--- config.mk ---
export PLATFORM = ihp-sg13g2
export DESIGN_NAME = operand_collector10
export DESIGN_NICKNAME = d
export VERILOG_FILES = /design/src/rtl/adder_tree_pkg.sv /design/src/rtl/opnd_bank.sv /design/src/rtl/operand_collector10.sv
export SDC_FILE = /design/constraint.sdc
export NUM_CORES = 1
export LEC_CHECK = 0
export BUFFER_PORTS_ARGS = -buffer_cell sg13g2_buf_2
export CAP_MARGIN = 15
export CORE_MARGIN = 20
export CORE_UTILIZATION = 36
export DETAILED_ROUTE_END_ITERATION = 16
export PLACE_DENSITY = 0.68
export SETUP_SLACK_MARGIN = 0.15
export SLEW_MARGIN = 0
export SYNTH_ARGS = -nofsm -noshare
export SYNTH_HDL_FRONTEND = slang
export SYNTH_SLANG_ARGS = --single-unit
--- constraint.sdc ---
create_clock -name clk -period 2.2 [get_ports clk]
set_input_delay 0.44 -clock clk [delete_from_list [all_inputs] [get_ports clk]]
set_output_delay 0.44 -clock clk [all_outputs]
set_load 0.05 [all_outputs]
--- src/rtl/adder_tree_pkg.sv ---
// Shared constants for the 10-operand adder tree and its operand collector.
// Operand width, operand count, counter width and the collector state encoding.
package adder_tree_pkg;

    localparam int WIDTH = 7;
    localparam int NOPS  = 10;
    localparam int CNT_W = $clog2(NOPS);

    localparam logic [1:0] FILL = 2'd0;
    localparam logic [1:0] EVAL = 2'd1;
    localparam logic [1:0] DONE = 2'd2;

endpackage

--- src/rtl/opnd_bank.sv ---
// NOPS x WIDTH operand register file; one slot written per cycle, all slots read in parallel.
// Slots are never cleared except by reset, so stale operands stay on the flat bus.
module opnd_bank
    import adder_tree_pkg::*;
(
    input  logic                  clk,
    input  logic                  rst,
    input  logic                  we,
    input  logic [CNT_W-1:0]      idx,
    input  logic [WIDTH-1:0]      wdata,
    output logic [NOPS*WIDTH-1:0] ops_flat
);

    logic [WIDTH-1:0] slot [NOPS];

    always_ff @(posedge clk or posedge rst) begin
        if (rst) begin
            for (int k = 0; k < NOPS; k++) slot[k] <= '0;
        end else if (we) begin
            for (int k = 0; k < NOPS; k++) begin
                if (idx == CNT_W'(k)) slot[k] <= wdata;
            end
        end
    end

    for (genvar g = 0; g < NOPS; g++) begin : g_flat
        assign ops_flat[g*WIDTH +: WIDTH] = slot[g];
    end

endmodule

--- src/rtl/operand_collector10.sv ---
// Serial-in operand collector for the 10-operand adder tree: fills the bank, gives the tree
// one quiet cycle to settle, then registers and hands off the tree's sum and carry-out.
module operand_collector10
    import adder_tree_pkg::*;
(
    input  logic                  clk,
    input  logic                  rst,
    input  logic                  in_valid,
    output logic                  in_ready,
    input  logic [WIDTH-1:0]      in_data,
    input  logic                  in_ci,
    input  logic                  flush,
    output logic [NOPS*WIDTH-1:0] ops_flat,
    output logic                  tree_ci,
    input  logic [WIDTH-1:0]      tree_s,
    input  logic                  tree_co,
    output logic                  out_valid,
    input  logic                  out_ready,
    output logic [WIDTH-1:0]      out_sum,
    output logic                  out_co
);

    localparam logic [CNT_W-1:0] LAST = CNT_W'(NOPS - 1);

    logic [1:0]       state;
    logic [CNT_W-1:0] cnt;
    logic             accept;

    assign in_ready = (state == FILL);
    // flush wins over a simultaneous offer so an aborted batch never gets a stray write
    assign accept   = in_ready && in_valid && !flush;

    opnd_bank u_bank (
        .clk      (clk),
        .rst      (rst),
        .we       (accept),
        .idx      (cnt),
        .wdata    (in_data),
        .ops_flat (ops_flat)
    );

    always_ff @(posedge clk or posedge rst) begin
        if (rst) begin
            state     <= FILL;
            cnt       <= '0;
            tree_ci   <= 1'b0;
            out_valid <= 1'b0;
            out_sum   <= '0;
            out_co    <= 1'b0;
        end else begin
            case (state)
                FILL: begin
                    if (flush) begin
                        cnt <= '0;
                    end else if (accept) begin
                        if (cnt == '0) tree_ci <= in_ci;
                        if (cnt == LAST) begin
                            cnt   <= '0;
                            state <= EVAL;
                        end else begin
                            cnt <= cnt + 1'b1;
                        end
                    end
                end
                EVAL: begin
                    out_sum   <= tree_s;
                    out_co    <= tree_co;
                    out_valid <= 1'b1;
                    state     <= DONE;
                end
                DONE: begin
                    if (out_ready) begin
                        out_valid <= 1'b0;
                        state     <= FILL;
                    end
                end
                default: begin
                    state     <= FILL;
                    cnt       <= '0;
                    out_valid <= 1'b0;
                end
            endcase
        end
    end

endmodule

Yosys cells after proc, flatten, opt, wreduce, memory -nomap -nowiden
Index checks and enable logic that the tools add are counted.
{"block": "totals", "output_inout_bits": 81, "register_bits": 86}
{"block": "classes", "reduce_logical": 20, "mux": 11, "eq_ne": 16, "n_addsub": 1, "n_bitwise": 3}
{"operator": "AND reduction 2 bit", "n": 12}
{"operator": "== test 4 x 3 -> 1 bit, second input constant", "n": 4}
{"operator": "2-to-1 mux 4 bit", "n": 3}
{"operator": "== test 4 x 2 -> 1 bit, second input constant", "n": 2}
{"operator": "== test 4 bit, second input constant", "n": 2}
{"operator": "2-to-1 mux 2 bit", "n": 4}
{"operator": "case mux 4 bit (2 select lines)", "n": 1}
{"operator": "AND reduction 4 bit", "n": 2}
{"operator": "case mux 2 bit (3 select lines)", "n": 1}
{"operator": "adder 4 x 1 -> 4 bit, second input constant", "n": 1}
{"operator": "== test 4 x 1 -> 1 bit, second input constant", "n": 1}
{"operator": "logical NOT 4 bit", "n": 1}
{"operator": "!= test 2 x 1 -> 1 bit, second input constant", "n": 2}
{"operator": "!= test 2 bit, second input constant", "n": 2}
{"operator": "!= test 3 x 1 -> 1 bit, second input constant", "n": 1}
{"operator": "inverter 1 bit", "n": 3}
{"operator": "case mux 1 bit (3 select lines)", "n": 1}
{"operator": "== test 2 x 1 -> 1 bit, second input constant", "n": 1}
{"operator": "== test 2 bit, second input constant", "n": 1}
{"operator": "logical AND 1 bit", "n": 2}
{"operator": "logical NOT 2 bit", "n": 1}
{"operator": "OR reduction 2 bit", "n": 1}
{"operator": "logical NOT 1 bit", "n": 1}
{"operator": "2-to-1 mux 1 bit", "n": 1}

Depth between registers and ports, before layout
Gate-level depths: netlist (run 1).
{"block": "logic_depth", "ltp_word": 6, "mapped_depth": 6}

Hierarchy
From an unflattened synthesis (run 1), not the netlist that was laid out.
{"block": "unflattened", "hier_cells": 230, "area_unflattened_um2": 6344.9}
{"mod": "opnd_bank", "cells_per_inst": 167, "area_per_inst_um2": 5044.0, "instances": 1}
{"mod": "operand_collector10", "cells_per_inst": 63, "area_per_inst_um2": 1300.9, "instances": 1}

Least setup slack after synthesis (run 1)
Ideal clock, no wire load.
{"block": "synth_timing", "path_type": "reg-to-reg", "from": "register state[1]", "to": "register u_bank.slot (netlist bit u_bank.ops_flat[14])", "setup_ns": 0.123, "stages_incl_launch_ff": 6, "synth_period_minus_slack_ns": 1.312, "path_slack_ns": 0.888, "t_arrival_ns": 1.188, "cell_sequence": "dfrbpq_1 > buf_16 > nor2_2 > nand3b_1 > nor4_2 > mux2_1"}
{"block": "synth_via", "elab_chain_len": 4}
{"element": "from (decl)", "line_no": "operand_collector10.sv:25", "text": "logic [1:0] state;"}
{"element": "from (signal assigned)", "line_no": "operand_collector10.sv:44", "text": "state <= FILL;"}
{"element": "from (signal assigned)", "line_no": "operand_collector10.sv:59", "text": "state <= EVAL;"}
{"element": "from (signal assigned)", "line_no": "operand_collector10.sv:69", "text": "state <= DONE;"}
{"element": "logical NOT 2 bit", "line_no": "operand_collector10.sv:29", "text": "assign in_ready = (state == FILL);"}
{"element": "via in_ready", "line_no": "operand_collector10.sv:9", "text": "output logic in_ready,"}
{"element": "logical AND 1 bit (2 in series)", "line_no": "operand_collector10.sv:31", "text": "assign accept = in_ready && in_valid && !flush;"}
{"element": "AND reduction 2 bit (no line)"}
{"element": "to (signal, indexed assignment)", "line_no": "opnd_bank.sv:21", "text": "if (idx == CNT_W'(k)) slot[k] <= wdata;"}
{"element": "to (decl)", "line_no": "opnd_bank.sv:14", "text": "logic [WIDTH-1:0] slot [NOPS];"}
The timed path passes the listed nets, and every way through them passes these cells.
A chain may end at the register's enable or synchronous reset.

Final worst setup path (run 1)
{"block": "layout_timing", "from": "register state[1]", "to": "output port in_ready"}
{"block": "layout_via", "elab_chain_len": 1}
{"element": "logical NOT 2 bit", "line_no": "operand_collector10.sv:29"}
{"element": "to (decl)", "line_no": "operand_collector10.sv:9"}
No other way between the ends.

==> results of run 1 <==
-- per-stage QoR --
step / cell area (um^2) / setup slack [ns] / std cells / utilization / total power (uW)
floorplan: 6390 / 0.802 / 241 / - / 2840
CTS: 7810 / 0.891 / 382 / 0.457 / 4020
global route: 7810 / 0.796 / 382 / 0.457 / 4110
detailed placement: 7360 / 0.595 / 355 / 0.431 / 3050
global placement: 7360 / 0.625 / 355 / 0.431 / 3050
finish: 7810 / 0.915 / 382 / 0.457 / 3980
-- power by group --
group	internal, uW	switching [uW]
clock	561	399
combinational	197	412
sequential	2350	61.4
-- per-layer routing --
layer   routed length [um]  vias up
Metal1                   -     1182
Metal2                6630      981
Metal3                6100       10
Metal4                  22        0
Metal5                   0        -
-- state kept, by name (all words and copies together), names as in the netlist --
register / flops
tree_ci: 1
out_valid: 1
out_co: 1
cnt: 4
u_bank.ops_flat: 70
state: 2
out_sum: 7
-- synthesized netlist by cell type (3+ instances only) --
cell,number,area share
a21oi_1,5,0.0071
a22oi_1,3,0.0051
and2_1,4,0.0057
buf_1,13,0.015
buf_2,4,0.0057
dfrbpq_1,86,0.66
inv_1,7,0.0060
mux2_1,79,0.22
nand2_2,4,0.0068
nand2b_1,3,0.0043
nor2b_1,4,0.0057
nor3_1,3,0.0043
o21ai_1,8,0.011
-- cells by family (layout without fill, tap and decap cells) --
family	after synthesis	in the layout
AOI/OAI and AO/OA	16	16
buffers and inverters	25	166
DFF	86	86
muxes	79	79
and+or+nand+nor	35	35
-- final timing paths --
kind / cells past startpoint / endpoint / slack [ns]
worst max-delay path: 2 / in_ready / 0.91
worst min-delay path: 2 / out_sum[1] / 0.29
worst max register to register: 4 / u_bank.ops_flat[18] / 0.96
worst min register to register: 1 / u_bank.ops_flat[65] / 0.32
max in group asynchronous: 5 / u_bank.ops_flat[60] / 1.21
min in group asynchronous: 2 / u_bank.ops_flat[16] / 0.38
-- layout make-up --
type	count	share of cell area
clock buffer	17	0.0502
clock inverter	10	0.00697
inverter	7	0.00511
multi-input combinational	130	0.251
sequential	86	0.540
timing repair buffer	132	0.147
-- worst max-delay path, stage by stage (launching register included) --
cell      delay (ns)
dfrbpq_1        0.21
nor2_2          0.12
buf_2           0.19
==> run summary, run 1 <==
The xor and xnor fraction of the mapped netlist area works out to 0. The Metal3 usage in global routing came out at 0.103. The startpoint identified for the worst register-to-register timing path is state[1]. After floorplanning, the core was sized to cover 17100 um^2. The flow ran to the end, but the final reports show violations.

Global routing finished with a remaining overflow of 0. The logs give 0.660 for the sequential element share of the synthesized area and 34 for the site row count. The effective utilization at floorplan is 0.374.

Between clock sinks in the finished design, the worst skew comes to 0.00692 ns. In the routed design, unresolved DRC markers number 0. Entering global routing, the biggest net connects 17 pins. The number of nets in the synthesized netlist is 262. Metal2 track demand over resource in global routing: 0.137. The clock-pin slew on the worst setup and hold paths was 0.03 ns. The number of max-fanout violations in the final report was 1; the quantity of gates resized following cts was 0. The logs give 6380 um^2 for the synthesized area and 1960 um^2 for the area used by multi-input combinational logic. After synthesis, the netlist uses 26 different library cells. In this run the vertical extent of the chip is 173 um. The deepest level of the CTS H-tree was 4; the total iterations of the first detailed-routing run was 3. The tools report the number of antenna violations at the first check in global routing as 0. For the worst setup path, the data required time is 1.76 ns. The simple-gate portion of the synthesized area came out at 0.0585. TritonCTS built the clock tree. The detail route stage leaves a number of antenna-violating nets equal to 0.

The final period utilization came out at 0.584. In this run, post-CTS hold repair placed 0 buffers. The mean routed wirelength per cell works out to 33.4 um. Setup violations remaining at the end of the flow were counted as 0.

The peak clock frequency supported by timing was 0.778 GHz. Post-synthesis register bit count: 86. The largest fanout on the critical path is 5. Synthesized area per cell: 26.5 um^2. The class of the most critical setup path was register to primary output. Nature of the critical path startpoint: a register. The global-route track usage on Metal4 was 0. For this design the ratio of total power to cell area is 510 nW/um^2.

The first global-routing pass estimated 19.4 mm of wire. The run gives 395 as the net count of the finished layout. The CTS buffer count came out at 17. The top cell types in the final layout, fill and taps aside, are 101 x buf_2, 86 x dfrbpq_1, 79 x mux2_1. After synthesis, the largest family of logic cells by area is multiplexers. 0 antenna diodes ended up in the layout. The compound-cell area share of the yosys netlist is 0.0236. For the headroom to the max-slew limit, the log shows 0.816. In this run the worst setup path begins at state[1].

The count of buffers added on input and output ports is 101. The final layout contains routed wiring with a total length of 12.8 mm. After legalization and detailed placement, the total HPWL measured 10.1 mm. Setup repair after global routing left no endpoint under its margin. The reported leakage power is 0.629 uW, and the minimum clock period is 1.29 ns. The via count of the first global-routing pass was 2521. The multiplexer area fraction after synthesis came out at 0.224. After detailed routing, the number of vias per cell comes to 5.69.

The number of tap instances is 0, and the routability congestion estimate from global placement is 0.567. The tools report the final count of hold timing violations as 0. Max-cap violations in this run came to 0. The worst-skew pair later-pin latency was 0.33 ns; the fill cell instance count of the final layout was 989. In the final timing run, aggregate negative setup slack is 0 ns. The worst setup path is captured at a primary output.

The logs give 0 for the final count of pins violating max slew and 241 for the instance count of the mapped netlist. The via count was 2173; the area enclosed by the die boundary was 30000 um^2. In the final layout, flip-flops and latches occupy 4210 um^2. The die is 173 um wide. At the pin with the least slew margin, the transition time is 0.462 ns. In this run, the number of DRC markers left after iteration 0 of detailed routing was 59. The tree is rooted in a buf_4. The tree built by TritonCTS fans out to 86 sinks. The top-level I/O count was 102. Peak-usage layer in the global routing report: Metal2.

The tools report the worst min-delay path startpoint as tree_s[1]. For this run, the leading register cell type out of synthesis is dfrbpq_1. The number of warning messages in the yosys log is 1. The tools report the number of buffers inserted to repair setup after CTS as 0.

The checks that failed: max-fanout violations. IR analysis of the VDD net gives a maximum drop of 0.00661 V. The clock passes through at most 2 buffers. Data arrives at the worst endpoint at 0.85 ns.

The fraction of final layout cells with drive strength greater than 1 is 0.338. The growth of design area from synthesis to finish came out at 22.3%. Final hold analysis gives a worst-case slack of 0.295 ns. Leaving out fill and tap cells, the most frequent cell in the layout is buf_2. The tightest min-delay check is of the primary input to register type. Global-route total usage across every layer: 0.0591.
No activity file was read; power rests on OpenSTA's default activity.
==> run 2: changes to the inputs <==
Settings changed: PLACE_DENSITY 0.68 to 0.66.
Clock period 2.2 ns to 1.3 ns, I/O delays scaled along.
==> run summary, run 2 (synthesis gave the netlist of run 1 again) <==
The run finished, with violations left. The checks that failed: max-fanout violations. The run gives 388 (+1.6%) as the number of non-filler instances in the completed layout. Walking the worst path, the cells encountered are nor2_2, nand3b_1, nor4_2, buf_2, mux2_1. The number of sinks driven by the clock tree is 86 (unchanged), and the top-level I/O count is 102 (unchanged).

The diode insertion count for antenna repair came out at 0 (unchanged). Buffer depth of the longest clock path: 2 (unchanged). The global routing stage identified its most utilized layer as Metal2.

The largest stage delay on the critical path came out at 0.20 ns (about the same). For the number of max-fanout violations in the final report, the log shows 1 (unchanged). Number of tap instances: 0 (unchanged). The Metal2 track demand over resource in global routing was 0.150 (+0.0127); the peak clock frequency supported by timing was 0.906 GHz.

The deepest level of the CTS H-tree was 4 (unchanged); the number of antenna violations at the first check in global routing was 0 (unchanged). The sequential share of power is 0.605 (about the same), and the clock-pin slew on the worst setup and hold paths is 0.03 ns (about the same). The Metal4 routed wirelength was 77 um (+250%). The mean routed wirelength per cell is 34.0 um (+1.9%). The most frequent standard cell in the layout excluding fill and tap cells was buf_2. For the worst-case clock skew, the log shows 0.00337 ns (-0.00354 ns).

The run gives 17100 um^2 (unchanged) as the placeable core area. For the detailed router's first-iteration violation count, the log shows 85 (+44%). The tools report the worst-case setup slack after placement as 0.0271 ns (-0.568 ns).

Setup repair after global routing could not meet its margin everywhere. For the global-route total usage across every layer, the log shows 0.0614 (+0.00231). Chip width: 173 um (unchanged). The area enclosed by the die boundary is 30000 um^2 (unchanged), and the total placed cells including tap cells is 358 (+0.85%).

The fraction of final layout cells with drive strength greater than 1 was 0.374 (+0.0360). The switching power is 1490 uW (+71%), and the final count of pins violating max slew is 0 (unchanged). Average vias per placed instance: 5.77 (+1.5%).

Element type at the critical path end: a register. For the hold-fix buffer count after cts, the log shows 0 (unchanged). For the reported leakage power, the log shows 0.624 uW (-0.68%). For the HPWL after detailed placement, the log shows 10.2 mm (+0.85%). The nature of the critical path startpoint is a register.

For the worst-skew pair later-pin latency, the log shows 0.33 ns (about the same). The via count was 2240 (+3.1%); the worst IR drop on VDD was 0.00532 V (-19%). The logs give 5260 uW (+69%) for the internal power and 7.06 mm (+6.5%) for the Metal2 routed wirelength after detailed routing. The part of the power in combinational logic came out at 0.154 (about the same).

The final setup TNS is 0 ns (unchanged). The slew at the pin closest to its max-slew limit is 0.251 ns (-0.211 ns), and the final wirelength is 13.2 mm (+3.5%). The count of buffers from port buffering works out to 101 (unchanged). The area growth from synthesis to layout is 24.0%.

TritonCTS built the clock tree. The final count of hold timing violations is 0 (unchanged). The number of flip-flops in the largest register came out at 70 (unchanged). In the layout the commonest cells are 111 x buf_2, 85 x dfrbpq_1, 79 x mux2_1. For this design, the slowest cell found on the critical path is dfrbpq_1.

The kind of cell with the highest combined delay along the critical path is simple AND/OR/NAND/NOR gates. Headroom to the max-slew limit: 0.900 (+0.0843). The root buffer cell chosen for the clock tree is buf_4.

For the final antenna-violating net count, the log shows 0 (unchanged). The power per cell area came out at 853 nW/um^2 (+67%). The smallest clock period supported by the final layout is computed as 1.10 ns. Total iterations of the first detailed-routing run: 4 (+1).

The final period utilization was 0.849; the net count of the finished layout was 401 (+1.5%). The total of endpoints with negative setup slack in the final report came out at 0 (unchanged). Aggregate global routing overflow: 0 (unchanged). The CTS buffer count was 17 (unchanged); the clock network fraction of design power was 0.241 (about the same). The run gives 0.531 (-6.5%) as the routability congestion estimate from global placement.

The site row count is 34 (unchanged). The kind of path behind the tightest hold check was primary input to register. The detailed-routed wire length on Metal3 is 6.06 mm (-0.69%), and the global-route track usage on Metal4 is 0 (unchanged). The effective utilization at floorplan came out at 0.374 (unchanged). The vertical die dimension is 173 um (unchanged), and the wire length of the first global-routing pass is 20.0 mm (+3.1%). The via count of the first global-routing pass was 2580 (+2.3%); the max-capacitance violation count was 0 (unchanged). The count of buffer and inverter cells on the critical path is 1 (unchanged), and the DRC violations left is 0 (unchanged). The minimum setup slack in the final design is 0.197 ns (-0.718 ns), and the maximum number of pins on one net before global-route repair is 17 (unchanged). The required time of the worst setup path was 1.51 ns (-0.25 ns). The class of the most critical setup path was register to register.

The Metal3 usage in global routing is 0.101 (-0.00159), and the switching part of the total power is 0.220 (+0.00119). Signal arrival time at the worst endpoint: 1.31 ns (+0.46 ns). The largest fanout on the critical path came out at 7 (+2).
[run 2: changes by cell type in the layout (fill, tap and decap cells not counted), sizes merged]
cell | before | now
buf | 149 | 155
[run 2: timing repair]
action | 4_1_cts | 5_1_grt
hold endpoints to repair | 0 | 0
gates resized for setup | 2 | 3
endpoints found under the setup margin | 15 | 40
setup buffers | 0 | 3
[run 2: worst reg2reg max path, stage delays in order, from the launching register on]
cell	delay, ns
dfrbpq_1	0.20
nor2_2	0.13
nand3b_1	0.17
nor4_2	0.12
buf_2	0.18
mux2_1	0.19
[run 2: worst paths after layout]
kind / cells after the start / slack, ns / end / startpoint
min: 2 / 0.12 / out_sum[3] / tree_s[3]
max: 5 / 0.20 / u_bank.ops_flat[17] / state[0]
min reg2reg: 1 / 0.32 / out_sum[6] / out_sum[6]
max in group asynchronous: 4 / 0.70 / u_bank.ops_flat[24] / rst
max reg2reg: 5 / 0.20 / u_bank.ops_flat[17] / state[0]
min in group asynchronous: 3 / 0.26 / u_bank.ops_flat[69] / rst
[run 2: area by class of cell]
class	count	area (um^2)
Fill cell	994	9170
Sequential cell	86	4210
Multi-Input combinational cell	130	1970
Timing Repair Buffer	138	1240
Clock buffer	17	392
Clock inverter	10	54.4
Inverter	7	43.5
[run 2: power groups by stage]
stage	Sequential [uW]	Clock [uW]	Combinational, uW
floorplan	4580	0	227
detailed placement	4120	0	1060
CTS	4080	1660	1060
finish	4080	1630	1040
global placement	4120	0	1050
global route	4110	1760	1100
[run 2: through the flow]
step / area, um^2 / utilization / hold slack, ns / total power [uW]
3_5_place_dp: 7400 / 0.433 / 0.309 / 5180
3_3_place_gp: 7400 / 0.433 / 0.308 / 5160
6_report: 7920 / 0.463 / 0.116 / 6750
4_1_cts: 7850 / 0.459 / 0.0926 / 6810
5_1_grt: 7920 / 0.463 / 0.0837 / 6970
2_1_floorplan: 6390 / - / 0.350 / 4810
[run 2: metal layers]
metal | share of wire | vias to the layer above
Metal5 | 0 | -
Metal4 | 0.0058 | 0
Metal3 | 0.46 | 15
Metal2 | 0.53 | 1030
Metal1 | - | 1195
==> run 3: changes to the inputs <==
Clock period 1.3 ns to 1.2 ns, I/O delays scaled along.
==> run summary, run 3 (synthesis gave the netlist of run 1 again) <==
Largest stage delay on the critical path: 0.20 ns (about the same). The site row count is 34 (unchanged), and the area enclosed by the die boundary is 30000 um^2 (unchanged). The final setup TNS came out at 0 ns (unchanged). The tools report the final count of pins violating max slew as 0 (unchanged).

The final reports fail on max-fanout violations. For the headroom to the max-slew limit, the log shows 0.906 (+0.00659). The maximum number of pins on one net before global-route repair is 17 (unchanged), and the total placed cells including tap cells is 363 (+1.4%).

For the DRC violations left, the log shows 0 (unchanged). The total iterations of the first detailed-routing run was 4 (unchanged); the required time of the worst setup path was 0.96 ns (-0.55 ns). From synthesis to final layout, the design area changed by 26.9%.

Power per cell area: 913 nW/um^2 (+7.1%). The number of sinks driven by the clock tree was 86 (unchanged). The final period utilization is 0.863, and the number of flip-flops in the largest register is 70 (unchanged). The worst-case setup slack after placement came out at 0.000845 ns (-0.0263 ns).

Broken down by cell family, the worst path's largest delay share belongs to flip-flops. TritonCTS built the clock tree. The number of tap instances came out at 0 (unchanged).

The tools report the total of endpoints with negative setup slack in the final report as 0 (unchanged). The number of cells on the worst hold path is 2 (unchanged), and the top-level I/O count is 102 (unchanged). For the net count of the finished layout, the log shows 407 (+1.5%).

The hold-fix buffer count after cts is 0 (unchanged). The run gives 0.00438 ns (+0.00100 ns) as the worst-case clock skew. The effective utilization at floorplan came out at 0.374 (unchanged).

The cell sitting at the root of the clock tree is a buf_4. Setup repair after global routing could not meet its margin everywhere. The run gives 0.164 ns (-0.0326 ns) as the minimum setup slack in the final design. The diode insertion count for antenna repair was 0 (unchanged); the number of antenna violations at the first check in global routing was 0 (unchanged). The count of buffer and inverter cells on the critical path works out to 2 (+1). The slowest stage of the critical path is the dfrbpq_2 cell.

The class of the most critical setup path is register to primary output. The worst reg-to-reg path cell count was 5 (unchanged); the max-capacitance violation count was 0 (unchanged). The run gives 0 (unchanged) as the aggregate global routing overflow. The wire length of the first global-routing pass is 19.8 mm (-0.83%), and the placeable core area is 17100 um^2 (unchanged).

For the signal arrival time at the worst endpoint, the log shows 0.80 ns (-0.51 ns). The tools report the final antenna-violating net count as 0 (unchanged). The run gives 0.618 uW (-0.94%) as the reported leakage power. The routability congestion estimate from global placement was 0.527 (-0.70%); the HPWL after detailed placement was 10.1 mm (-0.34%). Fill cell instance count of the final layout: 968 (-2.6%). The vertical die dimension was 173 um (unchanged). For this run, the top clock speed supported by timing is 0.965 GHz.

The tools report the final wirelength as 13.5 mm (+1.9%). Clock-pin slew on the worst setup and hold paths: 0.04 ns (about the same). The worst hold path terminates at out_sum[4]. The tools report the worst min-delay path startpoint as tree_s[4]. The via count of the first global-routing pass was 2529 (-2.0%). The chip width works out to 173 um (unchanged). CTS buffer count: 17 (unchanged). The reg-to-reg setup timing slack was 0.18 ns (-0.02 ns). The worst IR drop on VDD came out at 0.00732 V (+37%).

The final count of hold timing violations was 0 (unchanged). The count of buffers from port buffering came out at 101 (unchanged). The most frequent standard cell in the layout excluding fill and tap cells was buf_2. The tools report the global-route total usage across every layer as 0.0615 (+0.000162). For the worst-skew pair later-pin latency, the log shows 0.34 ns (about the same). The tools report the deepest level of the CTS H-tree as 4 (unchanged). The clock period could shrink to 1.04 ns. The fraction of final layout cells with drive strength greater than 1 was 0.388 (+0.0148); the power consumption was 7390 uW (+9.6%). The largest fanout on the critical path is 3 (-4), and the average vias per placed instance is 5.71 (-1.1%). The detailed router's first-iteration violation count is 101 (+19%), and the number of max-fanout violations in the final report is 1 (unchanged). The launch instance of the worst register-to-register path is state[0].

The flow ran to the end, but the final reports show violations. The run gives 2278 (+1.7%) as the via count. The tools report the utilization of the core after routing as 0.474 (+0.0107).

STA classifies the critical path startpoint as a register. The min-delay analysis places its worst path in the category primary input to register. Leaving out fill and tap cells, the most frequent cells in the layout are 112 x buf_2, 83 x dfrbpq_1, 79 x mux2_1.

The worst register-to-register path ends at u_bank.ops_flat[16]. The slew at the pin closest to its max-slew limit was 0.235 ns (-0.0165 ns). Element type at the critical path end: a primary output.

Buffer depth of the longest clock path: 2 (unchanged). The critical path goes through nor2_2, buf_2, buf_8. The mean routed wirelength per cell works out to 33.7 um (-0.89%). The number of non-filler instances in the completed layout is 399 (+2.8%).
[run 3: changes by cell type in the layout (fill, tap and decap cells not counted), sizes merged]
| cell | delta |
|---|---|
| buf | +11 |
[run 3: worst max-delay path by stage]
stage,from,endpoint,depth (start not counted)
2_1_floorplan,state[1],u_bank.ops_flat[14],5
3_3_place_gp,flush,u_bank.ops_flat[67],6
3_5_place_dp,flush,u_bank.ops_flat[66],6
4_1_cts,state[1],u_bank.ops_flat[16],5
5_1_grt,state[0],in_ready,3
6_report,state[0],in_ready,3
[run 3: report_power, final]
part	internal (uW)	switching, uW
Clock	1080	764
Combinational	375	759
Sequential	4300	112
[run 3: repair_timing]
| item | 4_1_cts | 5_1_grt |
|---|---|---|
| pin swaps | 2 | 3 |
| resized for setup | 5 | 5 |
| endpoints found under the setup margin | 27 | 25 |
| setup buffers | 1 | 3 |
| gates cloned | 0 | 0 |
[run 3: layout make-up]
| type | count | area [um^2] | area share |
|---|---|---|---|
| flip-flops and latches | 86 | 4220 | 0.521 |
| multi-input cells | 130 | 1980 | 0.245 |
| repair buffers | 144 | 1370 | 0.169 |
| clock buffers | 22 | 428 | 0.0529 |
| clock inverters | 10 | 54.4 | 0.00672 |
| inverters | 7 | 43.5 | 0.00538 |
[run 3: per-stage QoR]
stage | instance area, um^2 | hold WS (ns)
global placement | 7520 | 0.308
finish | 8100 | 0.0875
detailed placement | 7520 | 0.309
floorplan | 6400 | 0.350
CTS | 8040 | 0.0755
global route | 8100 | 0.0441
[run 3: metal layers]
layer	wire length, um	vias to the layer above	track usage
Metal1	-	1210	-
Metal2	7120	1048	0.152
Metal3	6200	20	0.100
Metal4	131	0	0.000299
Metal5	0	-	0
